==> src/rtl/rmii_deframer_pkg.sv <==
// Shared types and constants for the RMII receive deframer and its CRC helper.
// Holds the state encoding, the preamble/SFD dibit codes and the Ethernet CRC-32 constants.
package rmii_deframer_pkg;

  typedef enum logic [1:0] {
    IDLE,
    PREAMBLE,
    DATA,
    DROP
  } state_t;

  localparam logic [1:0]  PREAMBLE_DIBIT   = 2'b01;
  localparam logic [1:0]  SFD_DIBIT        = 2'b11;

  localparam logic [31:0] CRC32_POLYNOMIAL = 32'hEDB88320;
  localparam logic [31:0] CRC32_INITIAL    = 32'hFFFFFFFF;
  // Good-frame residue in conventional (MSB-first) bit order.
  localparam logic [31:0] CRC32_RESIDUE    = 32'hC704DD7B;

  function automatic logic [31:0] bit_reverse32(input logic [31:0] value);
    logic [31:0] result;
    result = '0;
    for (int i = 0; i < 32; i++) begin
      result[i] = value[31-i];
    end
    return result;
  endfunction

endpackage

==> src/rtl/crc32_byte.sv <==
// Combinational one-byte step of the reflected Ethernet CRC-32.
// Shared by the receive deframer and the transmit framer.
module crc32_byte
  import rmii_deframer_pkg::*;
(
  input  logic [31:0] crc_in,
  input  logic [7:0]  data,
  output logic [31:0] crc_out
);

  always_comb begin
    crc_out = crc_in ^ {24'h000000, data};
    for (int i = 0; i < 8; i++) begin
      crc_out = crc_out[0] ? ((crc_out >> 1) ^ CRC32_POLYNOMIAL) : (crc_out >> 1);
    end
  end

endmodule

==> src/rtl/rmii_receive_deframer.sv <==
// RMII receive front end: strips preamble/SFD, assembles bytes into {last, byte} beats,
// and flags each frame good or bad on length and CRC-32 with an end-of-frame pulse.
module rmii_receive_deframer
  import rmii_deframer_pkg::*;
#(
  parameter int MIN_PREAMBLE_DIBITS = 8,
  parameter int MIN_FRAME_BYTES     = 64,
  parameter int MAX_FRAME_BYTES     = 1518
) (
  input  logic       clock,
  input  logic       reset,
  input  logic [1:0] rmii_receive_data,
  input  logic       rmii_receive_data_enable,
  input  logic       rmii_receive_data_error,
  output logic [8:0] receive_data,
  output logic       receive_data_valid,
  output logic       frame_done,
  output logic       frame_error
);

  localparam int BYTE_COUNT_WIDTH     = $clog2(MAX_FRAME_BYTES + 1);
  localparam int PREAMBLE_COUNT_WIDTH = $clog2(MIN_PREAMBLE_DIBITS + 1);

  state_t                          state_reg;
  logic [PREAMBLE_COUNT_WIDTH-1:0] preamble_count_reg;
  logic [PREAMBLE_COUNT_WIDTH-1:0] preamble_count;
  logic [1:0]                      dibit_count_reg;
  logic [5:0]                      shift_reg;
  logic [7:0]                      shift_next;
  logic [BYTE_COUNT_WIDTH-1:0]     byte_count_reg;
  logic [7:0]                      hold_reg;
  logic                            hold_valid_reg;
  logic [31:0]                     crc_reg;
  logic [31:0]                     crc_next;
  logic                            byte_complete;
  logic                            overflow;
  logic                            preamble_met;
  logic                            frame_bad;

  assign shift_next    = {rmii_receive_data, shift_reg};
  assign byte_complete = (dibit_count_reg == 2'd3);
  assign overflow      = byte_complete && (byte_count_reg >= BYTE_COUNT_WIDTH'(MAX_FRAME_BYTES));
  // The dibit that wakes IDLE is judged as the first preamble dibit.
  assign preamble_count = (state_reg == PREAMBLE) ? preamble_count_reg : '0;
  assign preamble_met   = (preamble_count >= PREAMBLE_COUNT_WIDTH'(MIN_PREAMBLE_DIBITS));
  assign frame_bad = (dibit_count_reg != 2'd0)
                  || (byte_count_reg < BYTE_COUNT_WIDTH'(MIN_FRAME_BYTES))
                  || (bit_reverse32(crc_reg) != CRC32_RESIDUE)
                  || !hold_valid_reg;

  crc32_byte u_crc32_byte (
    .crc_in  (crc_reg),
    .data    (shift_next),
    .crc_out (crc_next)
  );

  always_ff @(posedge clock) begin
    if (reset) begin
      state_reg          <= IDLE;
      preamble_count_reg <= '0;
      dibit_count_reg    <= '0;
      shift_reg          <= '0;
      byte_count_reg     <= '0;
      hold_reg           <= '0;
      hold_valid_reg     <= 1'b0;
      crc_reg            <= CRC32_INITIAL;
      receive_data       <= '0;
      receive_data_valid <= 1'b0;
      frame_done         <= 1'b0;
      frame_error        <= 1'b0;
    end else begin
      receive_data_valid <= 1'b0;
      frame_done         <= 1'b0;
      frame_error        <= 1'b0;
      case (state_reg)
        IDLE, PREAMBLE: begin
          dibit_count_reg <= '0;
          shift_reg       <= '0;
          byte_count_reg  <= '0;
          hold_valid_reg  <= 1'b0;
          crc_reg         <= CRC32_INITIAL;
          if (!rmii_receive_data_enable) begin
            state_reg          <= IDLE;
            preamble_count_reg <= '0;
          end else if (rmii_receive_data_error) begin
            state_reg <= DROP;
          end else if (rmii_receive_data == PREAMBLE_DIBIT) begin
            state_reg          <= PREAMBLE;
            preamble_count_reg <= preamble_met ? preamble_count : preamble_count + 1'b1;
          end else if (rmii_receive_data == SFD_DIBIT && preamble_met) begin
            state_reg <= DATA;
          end else begin
            state_reg <= DROP;
          end
        end

        DATA: begin
          if (!rmii_receive_data_enable) begin
            state_reg   <= IDLE;
            frame_done  <= 1'b1;
            frame_error <= frame_bad;
            if (hold_valid_reg) begin
              receive_data       <= {1'b1, hold_reg};
              receive_data_valid <= 1'b1;
            end
          end else if (rmii_receive_data_error || overflow) begin
            // Any byte completing in this cycle is discarded.
            state_reg   <= DROP;
            frame_done  <= 1'b1;
            frame_error <= 1'b1;
            if (hold_valid_reg) begin
              receive_data       <= {1'b1, hold_reg};
              receive_data_valid <= 1'b1;
            end
          end else begin
            shift_reg       <= shift_next[7:2];
            dibit_count_reg <= dibit_count_reg + 2'd1;
            if (byte_complete) begin
              crc_reg        <= crc_next;
              hold_reg       <= shift_next;
              hold_valid_reg <= 1'b1;
              if (byte_count_reg < BYTE_COUNT_WIDTH'(MAX_FRAME_BYTES)) begin
                byte_count_reg <= byte_count_reg + 1'b1;
              end
              if (hold_valid_reg) begin
                receive_data       <= {1'b0, hold_reg};
                receive_data_valid <= 1'b1;
              end
            end
          end
        end

        DROP: begin
          if (!rmii_receive_data_enable) begin
            state_reg <= IDLE;
          end
        end

        default: state_reg <= IDLE;
      endcase
    end
  end

endmodule

==> config.mk <==
export PLATFORM = asap7
export DESIGN_NAME = rmii_receive_deframer
export DESIGN_NICKNAME = d
export VERILOG_FILES = /design/src/rtl/rmii_deframer_pkg.sv /design/src/rtl/crc32_byte.sv /design/src/rtl/rmii_receive_deframer.sv
export SDC_FILE = /design/constraint.sdc
export NUM_CORES = 1
export LEC_CHECK = 0
export BUFFER_PORTS_ARGS = -buffer_cell BUFx4_ASAP7_75t_R
export CAP_MARGIN = 10
export CORE_MARGIN = 1
export CORE_UTILIZATION = 40
export CORNER = WC
export CTS_CLUSTER_DIAMETER = 8
export CTS_CLUSTER_SIZE = 25
export DETAILED_ROUTE_END_ITERATION = 16
export PLACE_DENSITY_LB_ADDON = 0.3
export SLEW_MARGIN = 20
export SYNTH_ARGS = -nofsm -noshare
export SYNTH_HDL_FRONTEND = slang
export SYNTH_SLANG_ARGS = --single-unit
==> constraint.sdc <==
# times in ps, capacitances in fF
create_clock -name clock -period 470 [get_ports clock]
set_input_delay 94 -clock clock [delete_from_list [all_inputs] [get_ports clock]]
set_output_delay 94 -clock clock [all_outputs]
set_load 2 [all_outputs]
Yosys cells after proc, flatten, opt, wreduce, memory -nomap -nowiden
Cells that the tools add are included.
{"block": "word_totals", "register_bits": 78, "inputBits": 6, "out_inout_bits": 12, "elab_cells": 118}
{"block": "op_classes", "n_addsub": 3, "magnitude_cmp": 4, "eq_ne": 17, "muxes": 52, "bitwise": 11, "reduce_logical": 19}
{"op": "$mux W32", "count": 11}
{"op": "$not A13 Y14", "count": 8}
{"op": "$pmux W32 S2", "count": 1}
{"op": "$mux W9", "count": 5}
{"op": "$mux W11", "count": 4}
{"op": "$ne A32 B32 Y1 const B", "count": 1}
{"op": "$xor A32 B8 Y32", "count": 1}
{"op": "$pmux W11 S2", "count": 1}
{"op": "$mux W4", "count": 5}
{"op": "$mux W2", "count": 8}
{"op": "$mux W6", "count": 2}
{"op": "$ne A2 B2 Y1 const B", "count": 6}
{"op": "$pmux W6 S2", "count": 1}
{"op": "$add A11 B1 Y11 const B", "count": 1}
{"op": "$ge A11 B11 Y1 const B", "count": 1}
{"op": "$lt A11 B11 Y1 const B", "count": 1}
{"op": "$lt A11 B7 Y1 const B", "count": 1}
{"op": "$mux W1", "count": 11}
{"op": "$reduce_and A3 Y1", "count": 3}
{"op": "$eq A2 B2 Y1 const B", "count": 4}
{"op": "$reduce_and A4 Y1", "count": 2}
{"op": "$ne A3 B1 Y1 const B", "count": 2}
{"op": "$pmux W2 S3", "count": 1}
{"op": "$reduce_and A5 Y1", "count": 1}
{"op": "16 further kinds", "count": 24}

Longest topological paths before layout
Gate-level depths: netlist (run 1).
{"block": "depth", "word_depth": 21, "ltp_mapped": 9, "ltp_nobuf": 6}

By module
A second synthesis (run 1) with hierarchy kept.
{"block": "hier_totals", "cells_unflattened": 495, "area_unflattened_um2": 65.639}
{"module": "rmii_receive_deframer", "instances": 1, "cells_each": 421, "area_per_inst_um2": 53.771, "seq_area_each_um2": 22.745}
{"module": "crc32_byte", "instances": 1, "cells_each": 74, "area_per_inst_um2": 11.868, "seq_area_each_um2": 0.000}

Least setup slack after synthesis (run 1)
No wires, ideal clock.
{"block": "synth_path", "path_kind": "reg-to-reg", "from": "register shift_reg[4]", "to": "register crc_reg[18]", "setup_ps": 29.8, "arrival_time_ps": 405.4, "required_time_ps": 440.2, "slack_ps": 34.7, "path_stages_with_launch": 7, "path_buffers": 0, "synth_period_minus_slack_ps": 435.3, "cell_sequence": "DFFHQNx1 XNOR2x2 XNOR2x1 XNOR2x1 XOR2x2 XNOR2x2 AOI22x1"}
{"block": "synth_via", "elab_chain_cells": 15}
{"element": "start: declaration", "line": "rmii_receive_deframer.sv:28", "rtl": "logic [5:0] shift_reg;"}
{"element": "start signal: assignment", "line": "rmii_receive_deframer.sv:116", "rtl": "shift_reg <= shift_next[7:2];"}
{"element": "$xor A32 B8 Y32 (*)", "line": "crc32_byte.sv:12", "rtl": "crc_out = crc_in ^ {24'h000000, data};"}
{"element": "$mux W32 (*) (5 in series)", "line": "crc32_byte.sv:14", "rtl": "crc_out = crc_out[0] ? ((crc_out >> 1) ^ CRC32_POLYNOMIAL) : (crc_out >> 1);"}
{"element": "$not A13 Y14 (no source line)"}
{"element": "$mux W32 (*)", "line": "crc32_byte.sv:14"}
{"element": "$not A13 Y14 (no source line)"}
{"element": "$mux W32 (*) (2 in series)", "line": "crc32_byte.sv:14"}
{"element": "$mux W32 (*)", "line": "rmii_receive_deframer.sv:118", "rtl": "if (byte_complete) begin"}
{"element": "$mux W32 (*)", "line": "rmii_receive_deframer.sv:106", "rtl": "end else if (rmii_receive_data_error || overflow) begin"}
{"element": "$mux W32 (*)", "line": "rmii_receive_deframer.sv:98", "rtl": "if (!rmii_receive_data_enable) begin"}
{"element": "$pmux W32 S2 (*)", "line": "rmii_receive_deframer.sv:75", "rtl": "case (state_reg)"}
{"element": "end signal: assignment", "line": "rmii_receive_deframer.sv:119", "rtl": "crc_reg <= crc_next;"}
{"element": "end: declaration", "line": "rmii_receive_deframer.sv:33", "rtl": "logic [31:0] crc_reg;"}
Mark *: on every way between the ends. The rest lies on a longest branch, timed or not. The select of a mux whose other input is x is not followed.
A chain may end at the register's enable or synchronous reset.

Worst setup path after layout (run 1)
{"block": "layout_path", "from": "register crc_reg[4]", "to": "register crc_reg[18]"}
{"block": "layout_via", "elab_chain_cells": 15}
{"element": "$xor A32 B8 Y32 (*)", "line": "crc32_byte.sv:12"}
{"element": "$mux W32 (*) (5 in series)", "line": "crc32_byte.sv:14"}
{"element": "$not A13 Y14 (no source line)"}
{"element": "$mux W32 (*)", "line": "crc32_byte.sv:14"}
{"element": "$not A13 Y14 (no source line)"}
{"element": "$mux W32 (*) (2 in series)", "line": "crc32_byte.sv:14"}
{"element": "$mux W32 (*)", "line": "rmii_receive_deframer.sv:118"}
{"element": "$mux W32 (*)", "line": "rmii_receive_deframer.sv:106"}
{"element": "$mux W32 (*)", "line": "rmii_receive_deframer.sv:98"}
{"element": "$pmux W32 S2 (*)", "line": "rmii_receive_deframer.sv:75"}
Marked as above.

==> impl_metrics.json, run 1 <==
{
  "status": "finished clean",
  "vias": 3665,
  "start_kind": "flip-flop",
  "drt_wl_total_um": 1040,
  "leakage_nw": 844,
  "grt_pass1_vias": 3371,
  "ys_ff_latch": 78,
  "netlist_instances": 433,
  "clock_latency_ps": 93,
  "cp-end-kind": "flip-flop",
  "cts-root-buf": "BUFx4",
  "die_x_um": 14.4,
  "p_seq_frac": 0.560,
  "power_switching_w": 0.0000654,
  "cts_sinks": 78,
  "hp-class": "input pin to flip-flop",
  "maxSlewViolCount": 0,
  "crit_fanout": 7,
  "cts_buffer_depth": 2,
  "yosys_warnings": 1,
  "yosys-top-cells-count": "78 x DFFHQNx1, 46 x INVx1, 45 x XNOR2x2",
  "numCtsBuffers": 9,
  "ctsHtreeMaxLevel": 3,
  "die_area_sq_um": 209,
  "synth_top_area_share": 0.367,
  "syn_avg_cell_area_sq_um": 0.143,
  "worst_pin_slew_ps": 137,
  "io_buffers": 17,
  "grt_start_max_net_pins": 28,
  "ys_top_cells_by_area": "DFFHQNx1 37%, XNOR2x2 12%, AOI22x1 5.7%",
  "yosys.area.top_type": "DFFHQNx1",
  "post_drt_wl_per_cell_um": 1.92,
  "period_share": 0.948,
  "skew_ps": 5.70,
  "grt_overflow": 0,
  "place.gp.congestion": 0.531,
  "drc_errors": 0,
  "syn-num-nets": 439,
  "stdcell_area_sq_um": 66.1,
  "ant_nets": 0,
  "pin_count": 18,
  "hold_slack_ps": 35.8,
  "crit_required_ps": 539,
  "area_growth_pct": 6.71,
  "crit_chain": "XNOR2x2 -> XNOR2x1 -> XNOR2x1 -> XOR2x2 -> XNOR2x2 -> AOI22x1",
  "max_freq_mhz": 2240,
  "power_frac_comb": 0.089,
  "synth_most_common_cell": "DFFHQNx1",
  "p_int_w": 0.000212,
  "drt-pass1-iter-count": 4,
  "largest_reg_flops": 32,
  "synth-seq-area-share": 0.367,
  "p_clk_frac": 0.351,
  "yosys_most_used_dff": "DFFHQNx1",
  "setup_violations": 0,
  "fillers": 714,
  "cts_tree": "done",
  "drt_iter0_markers": 60,
  "syn-cell-area_sq_um": 61.9,
  "cts.clk_slew.worst_paths_ps": 35,
  "worst_path_max_delay_cell": "DFFHQNx1",
  "cap_violations": 0,
  "hpwlAfterDp_um": 777,
  "fp.dieH_um": 14.4,
  "period_needed_ps": 446,
  "nets": 453,
  "worstPathArrival_ps": 515,
  "placed_cells": 526,
  "fin_cells": 542,
  "drive_gt1_frac": 0.378,
  "powerDensity_nw_per_um2": 4210,
  "rsz0062_at_grt": "no",
  "hold_violations": 0,
  "peakVddDrop_uv": 1470,
  "coreArea_sq_um": 150,
  "switching_share": 0.235,
  "fin_tns_setup_ps": 0,
  "grt_pass1_wl_um": 1690,
  "postCtsSetupBuffers": 0,
  "postCtsHoldBufs": 0,
  "crit_type": "flip-flop to flip-flop",
  "synth_cell_types": 38,
  "floorplan.initialDensity": 0.412,
  "antenna_cells": 0,
  "async_flop_share": 0,
  "grt_usage": 0.0632,
  "placementRows": 45,
  "max-slew-margin-rel": 0.572,
  "vias_per_cell": 6.76,
  "slowest_delay_ps": 100,
  "cts.repair.resized": 0,
  "placed_area_sq_um": 64.4
}
==> critical path: cells and delay by family, from the launching register on <==
family,cells,cell delay [ps]
AO/OA/AOI/OAI,1,20
flip-flops,1,100
XOR/XNOR,5,300
==> power by group through the flow <==
stage | clock network (W) | registers [W] | logic (W)
floorplan | 0 | 0.000162 | 0.0000224
global placement | 0 | 0.000162 | 0.0000248
detailed placement | 0 | 0.000162 | 0.0000248
CTS | 0.0000996 | 0.000156 | 0.0000249
global route | 0.000104 | 0.000155 | 0.0000258
finish | 0.0000977 | 0.000156 | 0.0000247
==> final cells by class <==
type                    count  area [sq um]  area share
multi-input cells         269          33.2       0.503
flip-flops and latches     78          22.7       0.344
repair buffers             43          3.78      0.0571
well taps                  90          2.62      0.0397
inverters                  46          2.01      0.0305
clock buffers              14          1.55      0.0234
clock inverters             2         0.146     0.00221
==> cell families after synthesis <==
kind of cell,after synthesis,share of synthesized area
simple gates,104,0.161
compound gates,94,0.189
buf+inv,86,0.0961
flops,78,0.367
xor+xnor,71,0.187
==> routing by layer <==
| metal | part of all wire | vias up | wire length (um) | GRT usage |
|---|---|---|---|---|
| M3 | 0.47 | 113 | 494 | 0.119 |
| M6 | 0 | 0 | 0 | 0 |
| M1 | - | 1457 | - | - |
| M7 | 0 | - | 0 | 0 |
| M4 | 0.054 | 20 | 56 | 0.0213 |
| M5 | 0.022 | 0 | 23 | 0.0163 |
| M2 | 0.45 | 2075 | 467 | 0.152 |
==> layout by cell type (no fill, tap or decap), types with 12 or more instances in the layout <==
cell,instances
AO21x1,13
INVx1,46
BUFx4,26
OA211x2,22
AND2x2,13
AOI22x1,24
XOR2x2,14
DFFHQNx1,78
OR3x1,14
BUFx2,23
XNOR2x2,45
XNOR2x1,12
NAND2x1,34
==> path summary, 6_finish.rpt <==
path	cells past startpoint	start	slack, ps	end
setup / recovery	6	crc_reg[4]$_SDFFE_PP1P_	24	crc_reg[18]$_SDFFE_PP1P_
hold / removal	2	reset	36	preamble_count_reg[2]$_SDFFE_PP0P_
setup reg to reg	6	crc_reg[4]$_SDFFE_PP1P_	24	crc_reg[18]$_SDFFE_PP1P_
hold reg to reg	1	crc_reg[22]$_SDFFE_PP1P_	79	crc_reg[22]$_SDFFE_PP1P_
==> metrics by stage <==
step / setup slack (ps) / utilization / power, W
finish: 24.3 / 0.440 / 0.000278
global route: 10.7 / 0.440 / 0.000285
CTS: 21.2 / 0.440 / 0.000280
detailed placement: 17.5 / 0.429 / 0.000187
global placement: 18.9 / 0.429 / 0.000187
floorplan: 34.7 / - / 0.000184
No activity file was read; power rests on OpenSTA's default activity.
==> inputs of run 2 (changes only) <==
- CTS_BUF_LIST: default -> BUFx16f_ASAP7_75t_R
- SETUP_SLACK_MARGIN: default -> 20.0
==> run 2 against run 1 <==
Net effect: sequential share of layout area down 1.0 points; register-to-register slack better by 10 ps; clock-buffer cell count is 5 lower; highest routed layer unchanged.
==> impl_metrics.json, run 2 (synthesis gave the netlist of run 1 again) <==
{
  "maxSlewViolCount": 0,
  "drive_gt1_frac": 0.385,
  "drt_wl_total_um": 1050,
  "crit_type": "flip-flop to flip-flop",
  "drt-pass1-iter-count": 3,
  "cts_sinks": 78,
  "ant_nets": 0,
  "drc_errors": 0,
  "cp.depth": 6,
  "seqCellArea_sq_um": 22.7,
  "layout_common_cells": "78 x DFFHQNx1, 47 x INVx1, 45 x XNOR2x2",
  "cts_tree": "done",
  "start_kind": "flip-flop",
  "layout_commonest_cell": "DFFHQNx1",
  "fp.dieH_um": 14.4,
  "area_growth_pct": 9.98,
  "crit_start": "crc_reg[4]$_SDFFE_PP1P_",
  "crit_required_ps": 510,
  "cp-end-kind": "flip-flop",
  "period_needed_ps": 435,
  "grt_start_max_net_pins": 28,
  "cts_buffer_depth": 2,
  "worstPathArrival_ps": 476,
  "placementRows": 45,
  "worst_path_max_delay_cell": "DFFHQNx1",
  "clock_latency_ps": 67,
  "setup_ws_ps": 34.6,
  "critical-path-top-delay-family": "XOR/XNOR gates",
  "place.gp.congestion": 0.531,
  "peakVddDrop_uv": 1930,
  "coreArea_sq_um": 150,
  "grt_pass1_vias": 3403,
  "grt_pass1_wl_um": 1710,
  "period_share": 0.926,
  "max-slew-margin-rel": 0.575,
  "leakage_nw": 898,
  "skew_ps": 6.16,
  "regToRegSetupSlack_ps": 35,
  "slowest_delay_ps": 93,
  "grt_util_m2": 0.153,
  "cts-root-buf": "BUFx16f",
  "use_m4": 0.0202,
  "crit_end": "crc_reg[18]$_SDFFE_PP1P_",
  "grt_usage": 0.0647,
  "hold_violations": 0,
  "vias": 3682,
  "antenna_cells": 0,
  "place_ws_ps": 17.5,
  "hp-class": "input pin to flip-flop",
  "setup_violations": 0,
  "hpwlAfterDp_um": 777,
  "cap_violations": 0,
  "rr_startpoint": "crc_reg[4]$_SDFFE_PP1P_",
  "die_x_um": 14.4,
  "rsz0062_at_grt": "yes",
  "floorplan.initialDensity": 0.412,
  "gr-usage-m3": 0.121,
  "drt_iter0_markers": 56,
  "multi_input_area_sq_um": 33.2,
  "ff2ff_path_depth": 6,
  "status": "finished clean",
  "grt_overflow": 0,
  "crit_buf_inv": 0,
  "max_freq_mhz": 2300,
  "powerDensity_nw_per_um2": 5180,
  "cts.clk_slew.worst_paths_ps": 15,
  "die_area_sq_um": 209,
  "post_drt_wl_per_cell_um": 1.93,
  "r2r-end": "crc_reg[18]$_SDFFE_PP1P_",
  "stdcell_area_sq_um": 68.1,
  "placed_area_sq_um": 64.4,
  "largest_reg_flops": 32,
  "pin_count": 18,
  "fillers": 716,
  "crit_fanout": 7,
  "nets": 458,
  "io_buffers": 17,
  "vias_per_cell": 6.73,
  "busiest_layer": "M2",
  "fin_tns_setup_ps": 0,
  "ctsHtreeMaxLevel": 3,
  "crit_chain": "XNOR2x2 -> XNOR2x1 -> XNOR2x1 -> XOR2x2 -> XNOR2x2 -> AOI22x1",
  "numCtsBuffers": 9,
  "worst_pin_slew_ps": 136
}
[run 2: cell types whose count changed in the layout (fill, tap and decap cells not counted), sizes merged]
cell	before	now
INV	48	53
[run 2: worst reg2reg max path: stages (launching register included)]
cell and delay [ps]:
DFFHQNx1 93, XNOR2x2 83, XNOR2x1 58, XNOR2x1 48, XOR2x2 56, XNOR2x2 54, AOI22x1 20
[run 2: cell type report]
type | count | area share
tap | 90 | 0.0385
clock inverter | 7 | 0.00621
inverter | 46 | 0.0295
timing repair buffer | 48 | 0.0612
clock buffer | 9 | 0.0424
multi-input combinational | 269 | 0.488
sequential | 78 | 0.334
[run 2: worst min-delay path by stage]
stage | startpoint | end | slack, ps | cells past startpoint
2_1_floorplan | crc_reg[22]$_SDFFE_PP1P_ | crc_reg[22]$_SDFFE_PP1P_ | 75 | 1
3_3_place_gp | crc_reg[22]$_SDFFE_PP1P_ | crc_reg[22]$_SDFFE_PP1P_ | 78 | 1
3_5_place_dp | crc_reg[22]$_SDFFE_PP1P_ | crc_reg[22]$_SDFFE_PP1P_ | 80 | 1
4_1_cts | reset | preamble_count_reg[2]$_SDFFE_PP0P_ | 66 | 2
5_1_grt | reset | byte_count_reg[1]$_SDFFE_PP0P_ | 68 | 2
6_report | reset | preamble_count_reg[2]$_SDFFE_PP0P_ | 67 | 2
[run 2: repair_timing]
action,in CTS,in global routing
setup buffers,0,5
endpoints found under the setup margin,0,14
gates resized for setup,0,2
hold buffers,0,0
[run 2: through the flow]
stage / cells / hold slack, ps / power (W) / utilization
final: 547 / 67.1 / 0.000353 / 0.453
after global routing: 547 / 67.8 / 0.000361 / 0.453
after CTS: 542 / 66.5 / 0.000355 / 0.451
after detailed placement: 526 / 79.6 / 0.000187 / 0.429
after global placement: 526 / 77.9 / 0.000187 / 0.429
after floorplan: 433 / 74.6 / 0.000184 / -
[run 2: report_power, final]
part | total [W] | switching, W | internal (W)
combinational | 0.0000249 | 0.0000130 | 0.0000113
clock | 0.000170 | 0.0000642 | 0.000106
sequential | 0.000158 | 0.000000698 | 0.000157
total | 0.000353 | 0.0000779 | 0.000274
[run 2: metal layers]
layer | up-vias | wire, um
M3 | 120 | 497
M5 | 0 | 28
M4 | 22 | 58
M2 | 2073 | 469
M1 | 1467 | -
M6 | 0 | 0
M7 | - | 0
==> inputs of run 3 (changes only) <==
- PLACE_DENSITY_LB_ADDON: 0.3 -> default
==> run 3 against run 2 <==
Net effect: final area up 1.0%; sequential share of layout area down 0.34 points; wire length up 1.2%; non-clock buffer count up 2; flip-flop and latch count unchanged; critical endpoint unchanged; critical path depth unchanged; fmax down 0.83%; highest routed layer unchanged; total power up 4.2%.
==> impl_metrics.json, run 3 (synthesis gave the netlist of run 1 again) <==
{
  "cts.clk_slew.worst_paths_ps": 17,
  "hpwlAfterDp_um": 776,
  "crit_required_ps": 511,
  "place.gp.congestion": 0.540,
  "grt_pass1_vias": 3535,
  "max_freq_mhz": 2280,
  "hp-class": "input pin to flip-flop",
  "crit_fanout": 5,
  "antenna_cells": 0,
  "coreArea_sq_um": 150,
  "r2r-end": "crc_reg[18]$_SDFFE_PP1P_",
  "vias": 3722,
  "io_buffers": 17,
  "grt_overflow": 0,
  "floorplan.initialDensity": 0.412,
  "ctsHtreeMaxLevel": 3,
  "grt_pass1_wl_um": 1730,
  "cts_sinks": 78,
  "drive_gt1_frac": 0.390,
  "postLayoutCoreUtil": 0.458,
  "cts_tree": "done",
  "skew_ps": 5.20,
  "fp.dieH_um": 14.4,
  "grt_util_m2": 0.146,
  "drt_iter0_markers": 81,
  "crit_end": "crc_reg[18]$_SDFFE_PP1P_",
  "clock_latency_ps": 67,
  "worst_pin_slew_ps": 142,
  "layout_commonest_cell": "DFFHQNx1",
  "ant_nets": 0,
  "rsz0062_at_grt": "no",
  "fin_cells": 549,
  "placed_area_sq_um": 64.6,
  "largest_reg_flops": 32,
  "post_drt_wl_per_cell_um": 1.94,
  "crit_type": "flip-flop to flip-flop",
  "p_int_w": 0.000286,
  "status": "finished clean",
  "regToRegSetupSlack_ps": 31,
  "rr_startpoint": "crc_reg[2]$_SDFFE_PP1P_",
  "worst_path_max_delay_cell": "DFFHQNx1",
  "cts_buffer_depth": 2,
  "stdcell_area_sq_um": 68.8,
  "fin_tns_setup_ps": 0,
  "switching_share": 0.221,
  "max-slew-margin-rel": 0.558,
  "nets": 460,
  "cp-end-kind": "flip-flop",
  "placed_cells": 529,
  "gr-usage-m3": 0.131,
  "drc_errors": 0,
  "power_frac_comb": 0.068,
  "fillers": 715,
  "period_needed_ps": 439,
  "crit_chain": "XNOR2x1 -> XNOR2x2 -> XNOR2x2 -> XOR2x2 -> XNOR2x2 -> AOI22x1",
  "postCtsHoldBufs": 0,
  "power_switching_w": 0.0000811,
  "start_kind": "flip-flop",
  "setup_violations": 0,
  "seqCellArea_sq_um": 22.7,
  "crit_start": "crc_reg[2]$_SDFFE_PP1P_",
  "leakage_nw": 911,
  "p_seq_frac": 0.429,
  "powerDensity_nw_per_um2": 5350,
  "vias_per_cell": 6.78,
  "grt_start_max_net_pins": 29,
  "busiest_layer": "M2",
  "cts-root-buf": "BUFx16f",
  "die_x_um": 14.4,
  "grt_usage": 0.0651,
  "peakVddDrop_uv": 1860,
  "multi_input_area_sq_um": 33.4,
  "cp_common_cell": "XNOR2x2",
  "slowest_delay_ps": 96,
  "area_growth_pct": 11.1,
  "numCtsBuffers": 9,
  "ff2ff_path_depth": 6,
  "placementRows": 45,
  "use_m4": 0.0190,
  "maxSlewViolCount": 0,
  "p_clk_frac": 0.503,
  "cap_violations": 0,
  "drt-pass1-iter-count": 4,
  "period_share": 0.934,
  "layout_common_cells": "78 x DFFHQNx1, 46 x INVx1, 45 x XNOR2x2",
  "pin_count": 18,
  "drt_wl_total_um": 1070,
  "hold_violations": 0,
  "worstPathArrival_ps": 480,
  "die_area_sq_um": 209
}
==> run 3: changes by cell type in the layout (fill, tap and decap cells not counted), sizes merged <==
| cell | delta |
|---|---|
| BUF | +3 |
| INV | -1 |
==> run 3: worst max-delay path, delay by kind of cell (launching register included) <==
family	cells	cell delay, ps
AO/OA/AOI/OAI	1	20
XOR/XNOR	5	295
flip-flops	1	96
==> run 3: timing repair <==
action                     in CTS  in global routing
resized for setup               1                  2
setup buffers                   0                  4
setup endpoints to repair      25                 32
pin swaps                       0                  5
==> run 3: layer usage <==
metal,wire (um),up-vias,part of all wire
M1,-,1470,-
M2,447,2105,0.42
M3,541,126,0.51
M4,52,21,0.049
M5,25,0,0.023
M6,0,0,0
M7,0,-,0
==> run 3: worst min path at each step <==
| stage | start | to | slack [ps] | cells after the start |
|---|---|---|---|---|
| floorplan | crc_reg[22]$_SDFFE_PP1P_ | crc_reg[22]$_SDFFE_PP1P_ | 75 | 1 |
| global placement | crc_reg[22]$_SDFFE_PP1P_ | crc_reg[22]$_SDFFE_PP1P_ | 77 | 1 |
| detailed placement | crc_reg[22]$_SDFFE_PP1P_ | crc_reg[22]$_SDFFE_PP1P_ | 79 | 1 |
| CTS | reset | byte_count_reg[7]$_SDFFE_PP0P_ | 71 | 2 |
| global route | reset | preamble_count_reg[2]$_SDFFE_PP0P_ | 71 | 2 |
| finish | reset | preamble_count_reg[2]$_SDFFE_PP0P_ | 73 | 2 |
==> run 3: through the flow <==
step	hold slack, ps	total power (W)	worst slack (ps)
2_1_floorplan	74.6	0.000184	34.7
3_3_place_gp	77.4	0.000187	14.4
3_5_place_dp	78.6	0.000187	9.68
4_1_cts	70.9	0.000370	23.9
5_1_grt	71.3	0.000376	17.9
6_report	73.2	0.000368	30.9
==> run 3: area by class of cell <==
| class | count | area share |
|---|---|---|
| multi-input combinational | 269 | 0.485 |
| sequential | 78 | 0.331 |
| timing repair buffer | 50 | 0.0642 |
| clock buffer | 10 | 0.0466 |
| tap | 90 | 0.0381 |
| inverter | 46 | 0.0295 |
| clock inverter | 6 | 0.00615 |
==> run 3: power by group through the flow <==
stage                     Combinational, W  Sequential, W  Clock [W]
after floorplan                  0.0000224       0.000162          0
after global placement           0.0000249       0.000162          0
after detailed placement         0.0000248       0.000162          0
after CTS                        0.0000250       0.000158   0.000187
after global routing             0.0000262       0.000158   0.000192
final                            0.0000250       0.000158   0.000185
